This design was run with a modified .lib file in place of the original IHP SG13G2 PDK's. Gate delays, capacitances and power were changed (see the excerpt below), so these are not the results of the original IHP SG13G2. The PDK's .lef, .gds and wire RC files are unchanged.

## config.mk

```make
export PLATFORM = ihp-sg13g2
export DESIGN_NAME = lamp_fade_driver
export DESIGN_NICKNAME = d
export VERILOG_FILES = /design/src/rtl/lamp_pkg.sv /design/src/rtl/lamp_fade_driver_pwm_gen.sv /design/src/rtl/lamp_fade_driver.sv
export SDC_FILE = /design/constraint.sdc
export NUM_CORES = 1
export LEC_CHECK = 0
export BUFFER_PORTS_ARGS = -buffer_cell sg13g2_buf_1
export CORE_AREA = 18 18 85 101
export DETAILED_ROUTE_END_ITERATION = 10
export DIE_AREA = 0 0 103 119
export GPL_ROUTABILITY_DRIVEN = 0
export LIB_FILES = /design/modified/sg13g2_stdcell_typ_1p20V_25C.lib
export PLACE_DENSITY = 0.78
export SKIP_CTS_REPAIR_TIMING = 1
export SLEW_MARGIN = 20
export SYNTH_ARGS = -nofsm -noshare
export SYNTH_HDL_FRONTEND = slang
export SYNTH_SLANG_ARGS = --single-unit
```

## constraint.sdc

```tcl
create_clock -name clk -period 4.3 [get_ports clk]
set_input_delay 0.645 -clock clk [delete_from_list [all_inputs] [get_ports clk]]
set_output_delay 0.645 -clock clk [all_outputs]
set_load 0.02 [all_outputs]
```

## src/rtl/lamp_pkg.sv

```systemverilog
// rtl/lamp_pkg.sv - shared state encoding and level helpers for the lamp fade driver
package lamp_pkg;

    typedef enum logic [1:0] {OFF, FADE_IN, ON, FADE_OUT} lamp_state_t;

    function automatic int unsigned max_level(input int unsigned bits);
        return (32'd1 << bits) - 32'd1;
    endfunction

endpackage

```

## src/rtl/lamp_fade_driver_pwm_gen.sv

```systemverilog
// rtl/lamp_fade_driver_pwm_gen.sv - free-running PWM counter with registered level compare
module pwm_gen
    import lamp_pkg::*;
#(
    parameter int PWM_BITS = 8
) (
    input  logic                clk,
    input  logic                rst,
    input  logic [PWM_BITS-1:0] level,
    output logic                lamp_pwm
);

    localparam logic [PWM_BITS-1:0] MAX_LEVEL = PWM_BITS'(max_level(PWM_BITS));

    logic [PWM_BITS-1:0] pwm_cnt;

    // Period is MAX_LEVEL so that level == MAX_LEVEL holds the output high continuously.
    always_ff @(posedge clk) begin
        if (rst) begin
            pwm_cnt  <= '0;
            lamp_pwm <= 1'b0;
        end else begin
            pwm_cnt  <= (pwm_cnt == MAX_LEVEL - 1'b1) ? '0 : pwm_cnt + 1'b1;
            lamp_pwm <= (pwm_cnt < level);
        end
    end

endmodule

```

## src/rtl/lamp_fade_driver.sv

```systemverilog
// rtl/lamp_fade_driver.sv - soft start/stop lamp driver: fade FSM, step timer, level register
module lamp_fade_driver
    import lamp_pkg::*;
#(
    parameter int PWM_BITS    = 8,
    parameter int FADE_STEP_T = 20
) (
    input  logic                clk,
    input  logic                rst,
    input  logic                cmd_on,
    output logic                lamp_pwm,
    output logic [PWM_BITS-1:0] level,
    output logic                busy,
    output logic                lamp_full
);

    localparam logic [PWM_BITS-1:0] MAX_LEVEL = PWM_BITS'(max_level(PWM_BITS));
    localparam int STEP_W = (FADE_STEP_T > 1) ? $clog2(FADE_STEP_T) : 1;
    localparam logic [STEP_W-1:0] STEP_LAST = STEP_W'(FADE_STEP_T - 1);

    lamp_state_t       state;
    logic [STEP_W-1:0] step_cnt;
    logic              step_done;

    assign step_done = (step_cnt == STEP_LAST);
    assign busy      = (state == FADE_IN) || (state == FADE_OUT);
    assign lamp_full = (state == ON);

    // A direction change takes priority over a pending step, so toggling cmd_on freezes level.
    always_ff @(posedge clk) begin
        if (rst) begin
            state    <= OFF;
            level    <= '0;
            step_cnt <= '0;
        end else begin
            case (state)
                OFF: begin
                    level    <= '0;
                    step_cnt <= '0;
                    if (cmd_on) state <= FADE_IN;
                end
                FADE_IN: begin
                    if (!cmd_on) begin
                        state    <= FADE_OUT;
                        step_cnt <= '0;
                    end else if (step_done) begin
                        step_cnt <= '0;
                        if (level == MAX_LEVEL) begin
                            state <= ON;
                        end else begin
                            level <= level + 1'b1;
                            if (level == MAX_LEVEL - 1'b1) state <= ON;
                        end
                    end else begin
                        step_cnt <= step_cnt + 1'b1;
                    end
                end
                ON: begin
                    level    <= MAX_LEVEL;
                    step_cnt <= '0;
                    if (!cmd_on) state <= FADE_OUT;
                end
                FADE_OUT: begin
                    if (cmd_on) begin
                        state    <= FADE_IN;
                        step_cnt <= '0;
                    end else if (step_done) begin
                        step_cnt <= '0;
                        if (level == '0) begin
                            state <= OFF;
                        end else begin
                            level <= level - 1'b1;
                            if (level == {{(PWM_BITS-1){1'b0}}, 1'b1}) state <= OFF;
                        end
                    end else begin
                        step_cnt <= step_cnt + 1'b1;
                    end
                end
                default: begin
                    state    <= OFF;
                    step_cnt <= '0;
                end
            endcase
        end
    end

    pwm_gen #(
        .PWM_BITS(PWM_BITS)
    ) u_pwm (
        .clk     (clk),
        .rst     (rst),
        .level   (level),
        .lamp_pwm(lamp_pwm)
    );

endmodule
```

## ihp-sg13g2_excerpts/config.mk

```make
# Excerpt of ihp-sg13g2/config.mk
# The design's config.mk overrides what is set with ?=.
export DONT_USE_CELLS += \
sg13g2_lgcp_1 \
sg13g2_sighold \
sg13g2_slgcp_1 \
sg13g2_dfrbp_2
export MIN_ROUTING_LAYER    ?= Metal2
export MAX_ROUTING_LAYER    ?= Metal5
```

## ihp-sg13g2_excerpts/tech.lef

```lef
# Excerpt of ihp-sg13g2/lef/sg13g2_tech.lef
LAYER Metal1
  TYPE ROUTING ;
  DIRECTION HORIZONTAL ;
  PITCH 0.42 ;
  WIDTH 0.16 ;
END Metal1
LAYER Metal2
  TYPE ROUTING ;
  DIRECTION VERTICAL ;
  PITCH 0.48 ;
  WIDTH 0.20 ;
END Metal2
LAYER Metal3
  TYPE ROUTING ;
  DIRECTION HORIZONTAL ;
  PITCH 0.42 ;
  WIDTH 0.20 ;
END Metal3
LAYER Metal4
  TYPE ROUTING ;
  DIRECTION VERTICAL ;
  PITCH 0.48 ;
  WIDTH 0.20 ;
END Metal4
LAYER Metal5
  TYPE ROUTING ;
  DIRECTION HORIZONTAL ;
  PITCH 0.42 ;
  WIDTH 0.20 ;
END Metal5
# Excerpt of ihp-sg13g2/lef/sg13g2_stdcell.lef
SITE CoreSite
  CLASS CORE ;
  SIZE 0.48 BY 3.78 ;
END CoreSite
```

## ihp-sg13g2_excerpts/setRC.tcl

```tcl
# Excerpt of ihp-sg13g2/setRC.tcl
# Resistance in kohm and capacitance in pF, per um of wire. Final timing uses extracted values instead.
set_layer_rc -layer Metal2 -resistance 2.53519E-03 -capacitance 1.69121E-04
set_layer_rc -layer Metal3 -resistance 1.54329E-03 -capacitance 1.82832E-04
set_layer_rc -layer Metal4 -resistance 6.31424E-04 -capacitance 1.66454E-04
set_layer_rc -layer Metal5 -resistance 6.84051E-04 -capacitance 8.57431E-05
set_wire_rc -signal -resistance 2.07259E-03 -capacitance 1.73072E-04
set_wire_rc -clock -resistance 2.48603E-03 -capacitance 1.44812E-04
```

## ihp-sg13g2_excerpts/modified/cells.lib

```liberty
/* Modified .lib (not the original IHP SG13G2 values) */
/* Excerpt of the modified library that the flow read. Cells: for some kinds of gate, the type with
   the most instances after synthesis of the first run. It also covers part of the worst setup path
   after layout of the first run. Some of that path's arcs have their delay table, with only the
   index points near the path's slews and loads. Further tables are examples, with their first few
   index points only. Other cells, attributes and tables are omitted. */
/* /design/modified/sg13g2_stdcell_typ_1p20V_25C.lib (modified) */
library (sg13g2_stdcell_typ_1p20V_25C) {
  delay_model : table_lookup;
  capacitive_load_unit (1,pf);
  leakage_power_unit : "1pW";
  time_unit : "1ns";
  voltage_unit : "1V";
  input_threshold_pct_fall : 50;
  input_threshold_pct_rise : 50;
  nom_voltage : 1.2;
  output_threshold_pct_fall : 50;
  output_threshold_pct_rise : 50;
  slew_lower_threshold_pct_fall : 20;
  slew_lower_threshold_pct_rise : 20;
  slew_upper_threshold_pct_fall : 80;
  slew_upper_threshold_pct_rise : 80;
  power_lut_template (POWER_7x7ds1) {
    variable_1 : input_transition_time;
    variable_2 : total_output_net_capacitance;
  }
  lu_table_template (TIMING_DELAY_7x7ds1) {
    variable_1 : input_net_transition;
    variable_2 : total_output_net_capacitance;
  }
  power_lut_template (passive_POWER_7x1ds1) {
    variable_1 : input_transition_time;
  }
  cell (sg13g2_a21oi_1) {
    area : 9.072;
    cell_leakage_power : 141.951;
    pin (Y) {
      direction : "output";
      function : "!((A1*A2)+B1)";
      max_capacitance : 0.3;
      timing () {
        related_pin : "A2";
        timing_sense : negative_unate;
        timing_type : combinational;
        cell_rise (TIMING_DELAY_7x7ds1) {
          index_1 ("0.0186, 0.0966, 0.174");
          index_2 ("0.001, 0.0234");
          values ( \
            "0.061539, 0.208825", \
            "0.0930994, 0.245993", \
            "0.112152, 0.277173" \
          );
        }
      }
    }
    pin (A1) {
      direction : "input";
      capacitance : 0.00440032;
    }
    pin (A2) {
      direction : "input";
      capacitance : 0.00445226;
    }
    pin (B1) {
      direction : "input";
      capacitance : 0.0042023;
    }
  }
  cell (sg13g2_and2_1) {
    area : 9.072;
    cell_leakage_power : 185.774;
    pin (X) {
      direction : "output";
      function : "(A*B)";
      max_capacitance : 0.3;
      timing () {
        related_pin : "A";
        timing_sense : positive_unate;
        timing_type : combinational;
        cell_rise (TIMING_DELAY_7x7ds1) {
          index_1 ("0.0186, 0.0966");
          index_2 ("0.001, 0.0234");
          values ( \
            "0.053701, 0.109416", \
            "0.0797746, 0.136278" \
          );
        }
      }
    }
    pin (A) {
      direction : "input";
      capacitance : 0.00289852;
    }
    pin (B) {
      direction : "input";
      capacitance : 0.00289118;
    }
  }
  cell (sg13g2_buf_1) {
    area : 7.2576;
    cell_leakage_power : 229.459;
    pin (X) {
      direction : "output";
      function : "A";
      max_capacitance : 0.3;
      timing () {
        related_pin : "A";
        timing_sense : positive_unate;
        timing_type : combinational;
        cell_rise (TIMING_DELAY_7x7ds1) {
          index_1 ("0.0186, 0.0966, 0.174, 0.3294, 0.6408");
          index_2 ("0.001, 0.0234, 0.039");
          values ( \
            "0.0596411, 0.138378, 0.190669", \
            "0.0995692, 0.179074, 0.23145", \
            "0.124546, 0.204935, 0.257212", \
            "0.15949, 0.243245, 0.295423", \
            "0.206467, 0.29881, 0.35054" \
          );
        }
      }
    }
    pin (A) {
      direction : "input";
      capacitance : 0.00278397;
    }
  }
  cell (sg13g2_dfrbpq_1) {
    area : 48.9888;
    cell_leakage_power : 786.195;
    pin (Q) {
      direction : "output";
      function : "IQ";
      max_capacitance : 0.3;
      timing () {
        related_pin : "CLK";
        timing_sense : non_unate;
        timing_type : rising_edge;
        cell_rise (TIMING_DELAY_7x7ds1) {
          index_1 ("0.0186, 0.0966");
          index_2 ("0.001, 0.0234");
          values ( \
            "0.173506, 0.245927", \
            "0.21521, 0.288269" \
          );
        }
      }
    }
    pin (CLK) {
      direction : "input";
      capacitance : 0.00282507;
      internal_power () {
        rise_power (passive_POWER_7x1ds1) {
          index_1 ("0.0186, 0.0966, 0.174");
          values ( \
            "0.0123724, 0.0119398, 0.0119693" \
          );
        }
      }
    }
    pin (D) {
      direction : "input";
      capacitance : 0.00144801;
    }
    pin (RESET_B) {
      direction : "input";
      capacitance : 0.00518839;
    }
    ff (IQ,IQN) {
      clear : "RESET_B'";
      clocked_on : "CLK";
      next_state : "D";
    }
  }
  cell (sg13g2_inv_1) {
    area : 5.4432;
    cell_leakage_power : 131.047;
    pin (Y) {
      direction : "output";
      function : "!(A)";
      max_capacitance : 0.3;
      timing () {
        related_pin : "A";
        timing_sense : negative_unate;
        timing_type : combinational;
        cell_rise (TIMING_DELAY_7x7ds1) {
          index_1 ("0.0186, 0.0966");
          index_2 ("0.001, 0.0234, 0.039");
          values ( \
            "0.0222099, 0.0916887, 0.138388", \
            "0.0430201, 0.137569, 0.186129" \
          );
        }
      }
    }
    pin (A) {
      direction : "input";
      capacitance : 0.00301082;
    }
  }
  cell (sg13g2_mux2_1) {
    area : 18.144;
    cell_leakage_power : 458.191;
    pin (X) {
      direction : "output";
      function : "(!S*A0)+(S*A1)";
      max_capacitance : 0.3;
      timing () {
        related_pin : "A0";
        timing_sense : positive_unate;
        timing_type : combinational;
        cell_rise (TIMING_DELAY_7x7ds1) {
          index_1 ("0.0186, 0.0966");
          index_2 ("0.001, 0.0234");
          values ( \
            "0.0637652, 0.120764", \
            "0.0924288, 0.149696" \
          );
        }
      }
    }
    pin (A0) {
      direction : "input";
      capacitance : 0.00342008;
    }
    pin (A1) {
      direction : "input";
      capacitance : 0.00354807;
    }
    pin (S) {
      direction : "input";
      capacitance : 0.00621188;
    }
  }
  cell (sg13g2_nand2_1) {
    area : 7.2576;
    cell_leakage_power : 172.241;
    pin (Y) {
      direction : "output";
      function : "!(A*B)";
      max_capacitance : 0.3;
    }
    pin (A) {
      direction : "input";
      capacitance : 0.0040403;
    }
    pin (B) {
      direction : "input";
      capacitance : 0.00416937;
    }
  }
  cell (sg13g2_nand4_1) {
    area : 10.8864;
    pin (Y) {
      direction : "output";
      function : "!(A*B*C*D)";
      max_capacitance : 0.3;
      timing () {
        related_pin : "D";
        timing_sense : negative_unate;
        timing_type : combinational;
        cell_fall (TIMING_DELAY_7x7ds1) {
          index_1 ("0.0966, 0.174");
          index_2 ("0.0234, 0.039, 0.0648");
          values ( \
            "0.333483, 0.474829, 0.708167", \
            "0.360451, 0.502417, 0.735718" \
          );
        }
      }
    }
    pin (A) {
      direction : "input";
      capacitance : 0.00401944;
    }
    pin (B) {
      direction : "input";
      capacitance : 0.00421448;
    }
    pin (C) {
      direction : "input";
      capacitance : 0.0042407;
    }
    pin (D) {
      direction : "input";
      capacitance : 0.00419908;
    }
  }
  cell (sg13g2_nor2_1) {
    area : 7.2576;
    cell_leakage_power : 93.7036;
    pin (Y) {
      direction : "output";
      function : "!(A+B)";
      max_capacitance : 0.3;
      internal_power () {
        related_pin : "B";
        rise_power (POWER_7x7ds1) {
          index_1 ("0.0186, 0.0966");
          index_2 ("0.001, 0.0234, 0.039");
          values ( \
            "0.00169615, 0.0020134, 0.00201531", \
            "0.00163281, 0.00182107, 0.00184804" \
          );
        }
      }
    }
    pin (A) {
      direction : "input";
      capacitance : 0.00374004;
    }
    pin (B) {
      direction : "input";
      capacitance : 0.00359044;
    }
  }
  cell (sg13g2_nor4_2) {
    area : 21.7728;
    pin (Y) {
      direction : "output";
      function : "!(A+B+C+D)";
      max_capacitance : 0.6;
      timing () {
        related_pin : "D";
        timing_sense : negative_unate;
        timing_type : combinational;
        cell_fall (TIMING_DELAY_7x7ds1) {
          index_1 ("0.174, 0.3294");
          index_2 ("0.001, 0.0468");
          values ( \
            "0.0703662, 0.186488", \
            "0.0878165, 0.248432" \
          );
        }
      }
    }
    pin (A) {
      direction : "input";
      capacitance : 0.00708342;
    }
    pin (B) {
      direction : "input";
      capacitance : 0.00703211;
    }
    pin (C) {
      direction : "input";
      capacitance : 0.00697663;
    }
    pin (D) {
      direction : "input";
      capacitance : 0.00680678;
    }
  }
  cell (sg13g2_o21ai_1) {
    area : 9.072;
    cell_leakage_power : 259.612;
    pin (Y) {
      direction : "output";
      function : "!((A1+A2)*B1)";
      max_capacitance : 0.3;
      timing () {
        related_pin : "A1";
        timing_sense : negative_unate;
        timing_type : combinational;
        cell_fall (TIMING_DELAY_7x7ds1) {
          index_1 ("0.0966, 0.174, 0.3294");
          index_2 ("0.001, 0.0234");
          values ( \
            "0.090051, 0.217163", \
            "0.11056, 0.253747", \
            "0.137108, 0.313095" \
          );
        }
      }
      internal_power () {
        related_pin : "B1";
        rise_power (POWER_7x7ds1) {
          index_1 ("0.0186, 0.0966");
          index_2 ("0.001, 0.0234, 0.039");
          values ( \
            "0.00200232, 0.00260952, 0.00260051", \
            "0.00182099, 0.00233046, 0.00237654" \
          );
        }
      }
    }
    pin (A1) {
      direction : "input";
      capacitance : 0.00374242;
    }
    pin (A2) {
      direction : "input";
      capacitance : 0.00370807;
    }
    pin (B1) {
      direction : "input";
      capacitance : 0.00356269;
    }
  }
  cell (sg13g2_or2_1) {
    area : 9.072;
    cell_leakage_power : 174.64;
    pin (X) {
      direction : "output";
      function : "(A+B)";
      max_capacitance : 0.3;
      timing () {
        related_pin : "A";
        timing_sense : positive_unate;
        timing_type : combinational;
        cell_rise (TIMING_DELAY_7x7ds1) {
          index_1 ("0.0186, 0.0966");
          index_2 ("0.001, 0.0234, 0.039");
          values ( \
            "0.0653854, 0.141916, 0.192298", \
            "0.108495, 0.185632, 0.236076" \
          );
        }
      }
    }
    pin (A) {
      direction : "input";
      capacitance : 0.00274031;
    }
    pin (B) {
      direction : "input";
      capacitance : 0.0025498;
    }
  }
  cell (sg13g2_tiehi) {
    area : 7.2576;
    cell_leakage_power : 88.8411;
    pin (L_HI) {
      direction : "output";
      function : "1";
    }
  }
  cell (sg13g2_xnor2_1) {
    area : 14.5152;
    cell_leakage_power : 243.459;
    pin (Y) {
      direction : "output";
      function : "!(A^B)";
      max_capacitance : 0.3;
      timing () {
        related_pin : "A";
        timing_sense : non_unate;
        timing_type : combinational;
        cell_rise (TIMING_DELAY_7x7ds1) {
          index_1 ("0.0186, 0.0966");
          index_2 ("0.001, 0.0234, 0.039");
          values ( \
            "0.0761545, 0.260981, 0.386886", \
            "0.114713, 0.306016, 0.432431" \
          );
        }
      }
    }
    pin (A) {
      direction : "input";
      capacitance : 0.00680237;
    }
    pin (B) {
      direction : "input";
      capacitance : 0.00615686;
    }
  }
}
```

Results with the modified .lib:
==> Yosys cells after proc, flatten, opt, wreduce, memory -nomap -nowiden <==
Index checks and enable logic that the tools add are counted.
W data, S select, Z words.
{ "word_totals": {"reg_bits": 24, "in_bits": 3, "wordCells": 59, "out_inout_bits": 11} }
{ "classes": {"eq_ne": 20, "n_mux": 22, "n_lt_le_gt_ge": 1, "n_reduce_logical": 7, "n_addsub": 4} }
{ "ops": {"columns": ["cell", "n"], "rows": [
  ["$mux W8", 6],
  ["$pmux W8 S4", 1],
  ["$eq A8 B8 Y1 const B", 3],
  ["$mux W2", 10],
  ["$add A8 B1 Y8 const B", 2],
  ["$ne A2 B2 Y1 const B", 8],
  ["$mux W5", 3],
  ["$pmux W5 S3", 1],
  ["$reduce_and A6 Y1", 2],
  ["$eq A8 B1 Y1 const B", 1],
  ["$logic_not A8 Y1", 1],
  ["$lt A8 B8 Y1", 1],
  ["$ne A4 B2 Y1 const B", 2],
  ["$pmux W2 S4", 1],
  ["$sub A8 B1 Y8 const B", 1],
  ["$ne A3 B3 Y1 const B", 2],
  ["$add A5 B1 Y5 const B", 1],
  ["$eq A5 B5 Y1 const B", 1],
  ["$eq A2 B2 Y1 const B", 2],
  ["$reduce_or A2 Y1", 2],
  ["$eq A2 B1 Y1 const B", 1],
  ["$logic_not A2 Y1", 1],
  ["$logic_or A1 B1 Y1", 1]
]} }

==> Longest topological paths before layout <==
Gate-level depths: netlist of the first run.
{ "depth": {"depth_word": 6, "ltp_mapped": 8} }

==> Modules after synthesis <==
From an unflattened synthesis of the first run, not the netlist that was laid out.
{ "hier_totals": {"cells_unflattened": 234, "area_unflattened_um2": 3309.2} }
{ "by_module_without_submodules": {"columns": ["module", "area_each_um2", "cells_each", "n_inst"], "rows": [
  ["lamp_fade_driver", 2302.3, 166, 1],
  ["pwm_gen", 1006.9, 68, 1]
]} }

==> Least setup slack after synthesis of the first run <==
No wires, ideal clock.
{ "synth_path": {"kind": "register -> register", "start": "register level[3]", "end": "register level[0]", "setup_slack_ns": 2.590, "arrival_ns": 1.568, "path_buffers": 2, "t_required_ns": 4.158, "setup_time_ns": 0.142, "path_stages_with_launch": 9, "period_less_slack_ns": 1.710, "path_cell_list": "dfrbpq_1 buf_8 nand4_1 nor3_2 nor4_2 nor3_2 buf_8 mux2_1 nor2b_2"} }
{ "synth_via": {"elab_chain_len": 3, "word_cells_on_any_way": 5, "cone_classes": "eq/ne (3); reduce/logical (2)"} }
{ "synth_rtl": {"columns": ["element", "line_no", "text"], "rows": [
  ["start, declared", "lamp_fade_driver.sv:12", "output logic [PWM_BITS-1:0] level,"],
  ["start signal, assigned", "lamp_fade_driver.sv:51", "level <= level + 1'b1;"],
  ["start signal, assigned", "lamp_fade_driver.sv:72", "level <= level - 1'b1;"],
  ["$eq A8 B8 Y1 / $logic_not A8 Y1 (equally long branches)", "lamp_fade_driver.sv:48, lamp_fade_driver.sv:69", null],
  ["$ne A2 B2 Y1 (no line)", null, null],
  ["$reduce_and A6 Y1 (no line) *", null, null]
]} }
Every way passes the cells marked *; elsewhere a longest branch is shown, timed or not.
A chain may end at the register's enable or synchronous reset.

==> Worst setup path after layout of the first run <==
{ "layout_path": {"start": "register level[0]", "end": "register level[7]"} }
{ "layout_via": {"elab_chain_len": 5, "word_cells_on_any_way": 14, "cone_classes": "add/sub (2); eq/ne (3); mux (7); reduce/logical (2)"} }
{ "layout_rtl": {"columns": ["element", "line_no", "text"], "rows": [
  ["$sub A8 B1 Y8 / $add A8 B1 Y8 (equally long branches)", "lamp_fade_driver.sv:72, lamp_fade_driver.sv:51", null],
  ["$mux W8 (on tied branches)", "lamp_fade_driver.sv:69, lamp_fade_driver.sv:48", null],
  ["$mux W8 (on tied branches)", "lamp_fade_driver.sv:67, lamp_fade_driver.sv:46", null],
  ["$mux W8 (on tied branches)", "lamp_fade_driver.sv:64, lamp_fade_driver.sv:43", null],
  ["$pmux W8 S4", "lamp_fade_driver.sv:36", "case (state)"]
]} }
Several ways; a longest one is shown, not always the timed one. The select of a mux whose other input is x is not followed.

==> Cells and area after synthesis of the first run, for the excerpt's cell types <==
{ "synth_cells_by_type": {"columns": ["lib_cell", "n", "area_um2"], "rows": [
  ["nor2_1", 30, 217.7],
  ["dfrbpq_1", 24, 1175.7],
  ["o21ai_1", 18, 163.3],
  ["nand2_1", 18, 130.6],
  ["a21oi_1", 17, 154.2],
  ["inv_1", 11, 59.9],
  ["nand4_1", 7, 76.2],
  ["xnor2_1", 6, 87.1],
  ["and2_1", 6, 54.4],
  ["buf_1", 6, 43.5],
  ["or2_1", 5, 45.4],
  ["mux2_1", 3, 54.4],
  ["nor4_2", 1, 21.8],
  ["tiehi", 1, 7.3],
  ["types not in the excerpt (17)", 65, 756.5],
  ["all cells", 218, 3048.0]
]} }

==> Slew, load and delay along the final worst setup path of the first run <==
Extracted parasitics: loads include the wires, and delays are computed at the effective capacitance, not at the whole load.
{ "layout_launch": {"kind": "register -> register", "launch_clk_at_ns": 0.2423} }
{ "layout_arcs": {"columns": ["lib_cell", "arc", "edge_in_out", "wire_delay_in_ns", "in_slew_ns", "fanout", "load_cap_pF", "arc_delay_ns", "out_arrival_ns"], "rows": [
  ["dfrbpq_1", "CLK->Q", "rise->rise", 0.0000, 0.0530, 5, 0.0219, 0.2594, 0.5018],
  ["buf_1", "A->X", "rise->rise", 0.0002, 0.1063, 6, 0.0321, 0.2115, 0.7134],
  ["nand4_1", "D->Y", "rise->fall", 0.0002, 0.1641, 5, 0.0324, 0.4380, 1.1516],
  ["nor3_2", "B->Y", "fall->rise", 0.0004, 0.4410, 3, 0.0180, 0.2734, 1.4255],
  ["nor4_2", "D->Y", "rise->fall", 0.0002, 0.2211, 1, 0.0089, 0.0980, 1.5236],
  ["nor3_2", "B->Y", "fall->rise", 0.0001, 0.0747, 5, 0.0323, 0.2647, 1.7884],
  ["buf_1", "A->X", "rise->rise", 0.0003, 0.2744, 7, 0.0388, 0.2807, 2.0694],
  ["o21ai_1", "A1->Y", "rise->fall", 0.0004, 0.1970, 1, 0.0053, 0.1426, 2.2124],
  ["a21oi_1", "A2->Y", "fall->rise", 0.0000, 0.0846, 1, 0.0026, 0.0990, 2.3114]
]} }
{ "layout_path_end": {"arrival_ns": 2.3114, "t_required_ns": 4.4001, "setup_slack_ns": 2.0886} }

Results with the modified .lib:
==> results of run 1 <==
==> path summary, 6_finish.rpt <==
path	startpoint	to	cells after the start
max reg2reg	level[0]	level[7]	8
max	level[0]	level[7]	8
min reg2reg	u_pwm.pwm_cnt[7]	u_pwm.pwm_cnt[7]	2
min	u_pwm.pwm_cnt[7]	u_pwm.pwm_cnt[7]	2
==> cell families after synthesis <==
family | share of synthesized area (%)
AO/OA/AOI/OAI | 14.1
buffers and inverters | 7.92
flip-flops | 38.6
other | 0.238
AND/OR/NAND/NOR | 32.6
XOR/XNOR | 4.76
multiplexers | 1.79
==> metal layers <==
layer   up-vias  GRT usage [%]  wire length, µm
Metal5        -              0                0
Metal1      829              -                -
Metal3       62           8.79             2000
Metal2      702           17.6             2800
Metal4        0          0.526              367
==> state kept, by name (all words and copies together), names as in the netlist <==
register	flops
state	2
u_pwm.lamp_pwm	1
step_cnt	5
u_pwm.pwm_cnt	8
level	8
==> stage by stage <==
step | cell area, µm² | setup WS, ns
after floorplan | 3220 | 2.59
after global placement | 3240 | 2.26
after detailed placement | 3240 | 2.14
after CTS | 3310 | 2.12
after global routing | 3310 | 1.90
final | 3310 | 2.09
==> placed cells by master, fill, tap and decap left out, types with 2 or more instances in the layout <==
cell type  count
nand2b_1       7
tiehi         24
or2_1          5
nand4_1        7
a221oi_1       3
nand2_1       18
and2_1         6
nand3_1        5
nor3_2         2
dfrbpq_1      24
nor4_1        10
inv_1         11
and4_1         2
nor2b_1        5
buf_1         27
buf_4          5
mux2_1         3
a22oi_1        4
nor2_1        30
o21ai_1       18
xor2_1         4
xnor2_1        6
a21oi_1       17
a21o_1         2
or3_1          2
nor3_1         8
==> critical path, cell delays in order (launching register included) <==
cell and delay, ns:
dfrbpq_1 0.26, buf_1 0.21, nand4_1 0.44, nor3_2 0.27, nor4_2 0.10, nor3_2 0.26
buf_1 0.28, o21ai_1 0.14, a21oi_1 0.10
==> synthesized netlist by cell type <==
| cell type | number | area share (%) |
|---|---|---|
| nand3b_1 | 1 | 0.42 |
| buf_1 | 6 | 1.4 |
| nor4_1 | 10 | 3.6 |
| and2_1 | 6 | 1.8 |
| tiehi | 1 | 0.24 |
| nand2_1 | 18 | 4.3 |
| a221oi_1 | 3 | 1.4 |
| buf_2 | 4 | 1.2 |
| inv_2 | 1 | 0.24 |
| dfrbpq_1 | 24 | 39 |
| or3_1 | 2 | 0.83 |
| nor4_2 | 1 | 0.71 |
| nand2b_1 | 7 | 2.1 |
| a21oi_1 | 17 | 5.1 |
| xor2_1 | 4 | 1.9 |
| xnor2_1 | 6 | 2.9 |
| or2_1 | 5 | 1.5 |
| nor2_1 | 30 | 7.1 |
| o21ai_1 | 18 | 5.4 |
| nand4_1 | 7 | 2.5 |
| and4_1 | 2 | 0.95 |
| buf_8 | 4 | 3.1 |
| nor2b_1 | 5 | 1.5 |
| a22oi_1 | 4 | 1.4 |
| nor3_2 | 2 | 1.1 |
| mux2_1 | 3 | 1.8 |
| a21o_1 | 2 | 0.83 |
| inv_1 | 11 | 2.0 |
| nand3_1 | 5 | 1.5 |
| nor2b_2 | 1 | 0.42 |
| nor3_1 | 8 | 2.4 |
==> power groups by stage <==
stage | logic [mW] | registers, mW | clock network [mW]
global placement | 0.116 | 0.376 | 0
global route | 0.129 | 0.372 | 0.108
CTS | 0.116 | 0.371 | 0.100
finish | 0.117 | 0.371 | 0.0959
detailed placement | 0.116 | 0.376 | 0
floorplan | 0.0954 | 0.378 | 0
==> layout make-up <==
class / instances / area share (%)
Inverter: 12 / 2.03
Sequential cell: 24 / 35.5
Multi-Input combinational cell: 167 / 49.1
Clock buffer: 5 / 2.19
Tie cell: 24 / 5.26
Timing Repair Buffer: 27 / 5.92
==> flow_metrics.py, run 1 <==
metrics = {
    "clock_network": {
        "cts_root_buf": "buf_4",
        "cts.clk_slew.worst_paths_ns": 0.05,
        "cts.sinks": 24,
        "cts.path.max_buffers": 2,
        "cts_tree": "done",
        "cts-buffers-inserted": 5,
        "clk_latency_ns": 0.24,
        "htree_levels": 2,
    },
    "timing": {
        "timing.hold.ws_ns": 0.355,
        "finalHoldViolations": 0,
        "rsz0062_at_grt": "false",
        "drv_fanout": 0,
        "setup_viol_count_final": 0,
        "tightest_slew_ns": 0.441,
        "max_freq_mhz": 452,
        "drv_slew": 0,
        "fin_crit_sh_pct": 51.4,
        "fin_crit_ns": 2.21,
        "skew_ns": 0.00358,
        "slew_headroom_pct": 82.4,
        "finalSetupTns_ns": 0,
    },
    "die": {
        "rows": 21,
        "tap_cells": 0,
        "die_y_um": 119,
        "dieWidth_um": 103,
        "fp.dieArea_mm2": 0.0123,
        "core_region_area_mm2": 0.00530,
        "initial_utilization_pct": 57.6,
        "pin_count": 14,
    },
    "power_and_ir_drop": {
        "power_leakage_nw": 209,
        "ir_drop_mv": 1.63,
        "power_per_cell_area_mw_per_mm2": 176,
        "p_sw_uw": 137,
        "clkPwrFrac_pct": 16.4,
        "swShare_pct": 23.4,
        "p_int_uw": 447,
        "power_uw": 584,
        "pwr-share-seq_pct": 63.5,
        "p_comb_share_pct": 20.0,
    },
    "grt": {
        "antenna_found_initial": 0,
        "grt.overflow.total": 0,
        "grt_pass1_wl_mm": 8.82,
        "grt_use_total_pct": 6.40,
        "grt_pass1_vias": 1548,
        "grt_max_degree": 9,
    },
    "final_layout": {
        "multi_input_area_mm2": 0.00162,
        "stdcell_count": 259,
        "drive_above_1_share_pct": 3.86,
        "syn_to_final_growth_pct": 8.57,
        "nets": 264,
        "fin_util_pct": 62.5,
        "n_antenna_cell": 0,
        "final-seq-area_mm2": 0.00118,
        "fill_cells": 285,
    },
    "synthesis": {
        "yosys_warnings": 1,
        "syn_area_mm2": 0.00305,
        "syn_inst": 218,
        "yosysUniqueCellTypes": 31,
        "yosysSeqAreaShare_pct": 38.6,
        "synth_area_per_cell_um2": 14.0,
        "yosys_register_bits": 24,
    },
    "drt": {
        "post-route-drc-count": 0,
        "wl_per_cell_um": 19.9,
        "drt_wl_total_mm": 5.17,
        "final_antenna_net_count": 0,
        "vias": 1593,
        "dr.pass1.iters": 4,
        "drt_iter0_markers": 62,
        "routed_via_density": 6.15,
    },
    "status": {
        "status": "completed",
    },
    "placement": {
        "post-place-cells": 254,
        "io_buffers": 13,
        "dp_hpwl_mm": 4.04,
    },
    "run": {
        "drv_cap": 0,
    },
    "critical_path": {
        "r2r_setup_slack_ns": 2.09,
        "cp_data_arrival_time_ns": 2.31,
        "critPathRequiredTime_ns": 4.40,
        "worstPathMaxFanout": 7,
        "cp-start-kind": "flop",
        "path_class": "flop to flop",
        "endpoint_kind": "flop",
    },
    "worst_hold_path": {
        "hold_class": "flop to flop",
    },
}
(Power assumes the default switching activity.)
==> run 2: changes to the inputs <==
==> constraint.sdc (replaced) <==
create_clock -name clk -period 2.21 [get_ports clk]
set_input_delay 0.3315 -clock clk [delete_from_list [all_inputs] [get_ports clk]]
set_output_delay 0.3315 -clock clk [all_outputs]
set_load 0.02 [all_outputs]
Results with the modified .lib:
==> flow_metrics.py, run 2 (same netlist as run 1, synthesis figures left out) <==
metrics = {
    "drt": {
        "dr.pass1.iters": 4,
        "drt_iter0_markers": 79,
        "highest_layer": "Metal4",
        "wl_metal2_mm": 3.01,
        "wl_metal4_um": 201,
        "drt_wl_total_mm": 5.21,
        "vias": 1560,
        "wl_per_cell_um": 20.0,
        "post-route-drc-count": 0,
        "routed_via_density": 6.00,
        "routed-wl-metal3_mm": 1.99,
        "final_antenna_net_count": 0,
    },
    "timing": {
        "setup_viol_count_final": 0,
        "fin_crit_ns": 1.83,
        "drv_slew": 0,
        "slew_headroom_pct": 83.0,
        "tightest_slew_ns": 0.425,
        "rsz0062_at_grt": "false",
        "finalSetupTns_ns": 0,
        "max_freq_mhz": 547,
        "skew_ns": 0.00469,
        "finalHoldViolations": 0,
        "fin_crit_sh_pct": 82.6,
        "drv_fanout": 0,
    },
    "die": {
        "pin_count": 14,
        "initial_utilization_pct": 57.6,
        "dieWidth_um": 103,
        "tap_cells": 0,
        "die_y_um": 119,
        "fp.dieArea_mm2": 0.0123,
        "core_region_area_mm2": 0.00530,
        "rows": 21,
    },
    "grt": {
        "grt_max_degree": 9,
        "grt_pass1_vias": 1488,
        "grt_use_total_pct": 6.37,
        "grt.overflow.total": 0,
        "grt_pass1_wl_mm": 8.86,
        "antenna_found_initial": 0,
    },
    "placement": {
        "placed_area_mm2": 0.00324,
        "io_buffers": 13,
        "dp_hpwl_mm": 4.06,
    },
    "power_and_ir_drop": {
        "p_sw_uw": 272,
        "ir_drop_mv": 3.54,
        "clkPwrFrac_pct": 16.6,
        "power_leakage_nw": 200,
        "p_int_uw": 871,
        "p_comb_share_pct": 19.8,
        "power_per_cell_area_mw_per_mm2": 345,
        "swShare_pct": 23.8,
        "pwr-share-seq_pct": 63.6,
    },
    "critical_path": {
        "r2r_end": "level[7]",
        "critPathRequiredTime_ns": 2.31,
        "r2r_setup_slack_ns": 0.38,
        "endpoint_kind": "flop",
        "cp-start-kind": "flop",
        "worstPathMaxFanout": 7,
        "reg2reg_from": "step_cnt[0]",
        "reg2reg_depth": 7,
        "path_class": "flop to flop",
        "cp_data_arrival_time_ns": 1.92,
    },
    "clock_network": {
        "cts_root_buf": "buf_4",
        "cts.clk_slew.worst_paths_ns": 0.06,
        "htree_levels": 2,
        "cts.path.max_buffers": 2,
        "clk_latency_ns": 0.24,
        "cts_tree": "done",
        "cts.sinks": 24,
        "cts-buffers-inserted": 5,
    },
    "status": {
        "status": "completed",
    },
    "worst_hold_path": {
        "worstHoldEndpoint": "u_pwm.pwm_cnt[7]",
        "hold_class": "flop to flop",
        "min_path_cells": 2,
        "worstHoldStart": "u_pwm.pwm_cnt[7]",
    },
    "final_layout": {
        "drive_above_1_share_pct": 3.85,
        "nets": 265,
        "reg_top3": "level x8, u_pwm.pwm_cnt x8, step_cnt x5",
        "syn_to_final_growth_pct": 8.81,
        "layout_commonest_cell": "nor2_1",
        "n_antenna_cell": 0,
        "final_cell_mix": "nor2_1 (30), buf_1 (28), dfrbpq_1 (24), tiehi (24)",
        "fin_area_mm2": 0.00332,
    },
    "run": {
        "drv_cap": 0,
    },
}
run 2: cell count changes in the layout (fill, tap and decap cells not counted):
cell,before,now
buf_1,27,28
run 2: worst max-delay path, stage by stage, from the launching register on:
cell,delay (ns)
dfrbpq_1,0.26
nand2_1,0.19
or3_1,0.33
nor4_1,0.26
nor3_2,0.15
buf_1,0.21
or3_1,0.22
a21oi_1,0.07
run 2: routing by layer:
layer	vias to the layer above	global-route usage, %
Metal5	-	0
Metal2	680	18.7
Metal3	47	8.29
Metal4	0	0
Metal1	833	-
run 2: how the worst max path moves through the flow:
stage / slack [ns] / to / from
floorplan: 0.50 / level[0] / level[3]
finish: 0.38 / level[7] / step_cnt[0]
detailed placement: 0.42 / level[7] / step_cnt[0]
CTS: 0.40 / level[7] / step_cnt[0]
global route: 0.21 / level[7] / step_cnt[0]
global placement: 0.46 / level[7] / step_cnt[0]
run 2: per-stage QoR:
stage | cells | hold WS (ns) | power, mW | setup slack, ns | utilization (%)
after floorplan | 241 | 0.328 | 0.922 | 0.500 | -
after CTS | 260 | 0.362 | 1.15 | 0.399 | 62.6
after global routing | 260 | 0.398 | 1.19 | 0.211 | 62.6
after global placement | 255 | 0.342 | 0.959 | 0.455 | 61.3
after detailed placement | 255 | 0.344 | 0.961 | 0.425 | 61.3
final | 260 | 0.356 | 1.14 | 0.383 | 62.6
run 2: power groups by stage:
stage | combinational (mW) | clock, mW | sequential (mW)
4_1_cts | 0.226 | 0.195 | 0.726
3_3_place_gp | 0.223 | 0 | 0.736
5_1_grt | 0.250 | 0.212 | 0.729
6_report | 0.226 | 0.190 | 0.727
3_5_place_dp | 0.224 | 0 | 0.737
2_1_floorplan | 0.186 | 0 | 0.736
run 2: final cells by class:
| cell class | instances | area, µm² |
|---|---|---|
| Tie cell | 24 | 174 |
| Fill cell | 308 | 1980 |
| Clock buffer | 5 | 72.6 |
| Multi-Input combinational cell | 167 | 1620 |
| Sequential cell | 24 | 1180 |
| Timing Repair Buffer | 28 | 203 |
| Inverter | 12 | 67.1 |
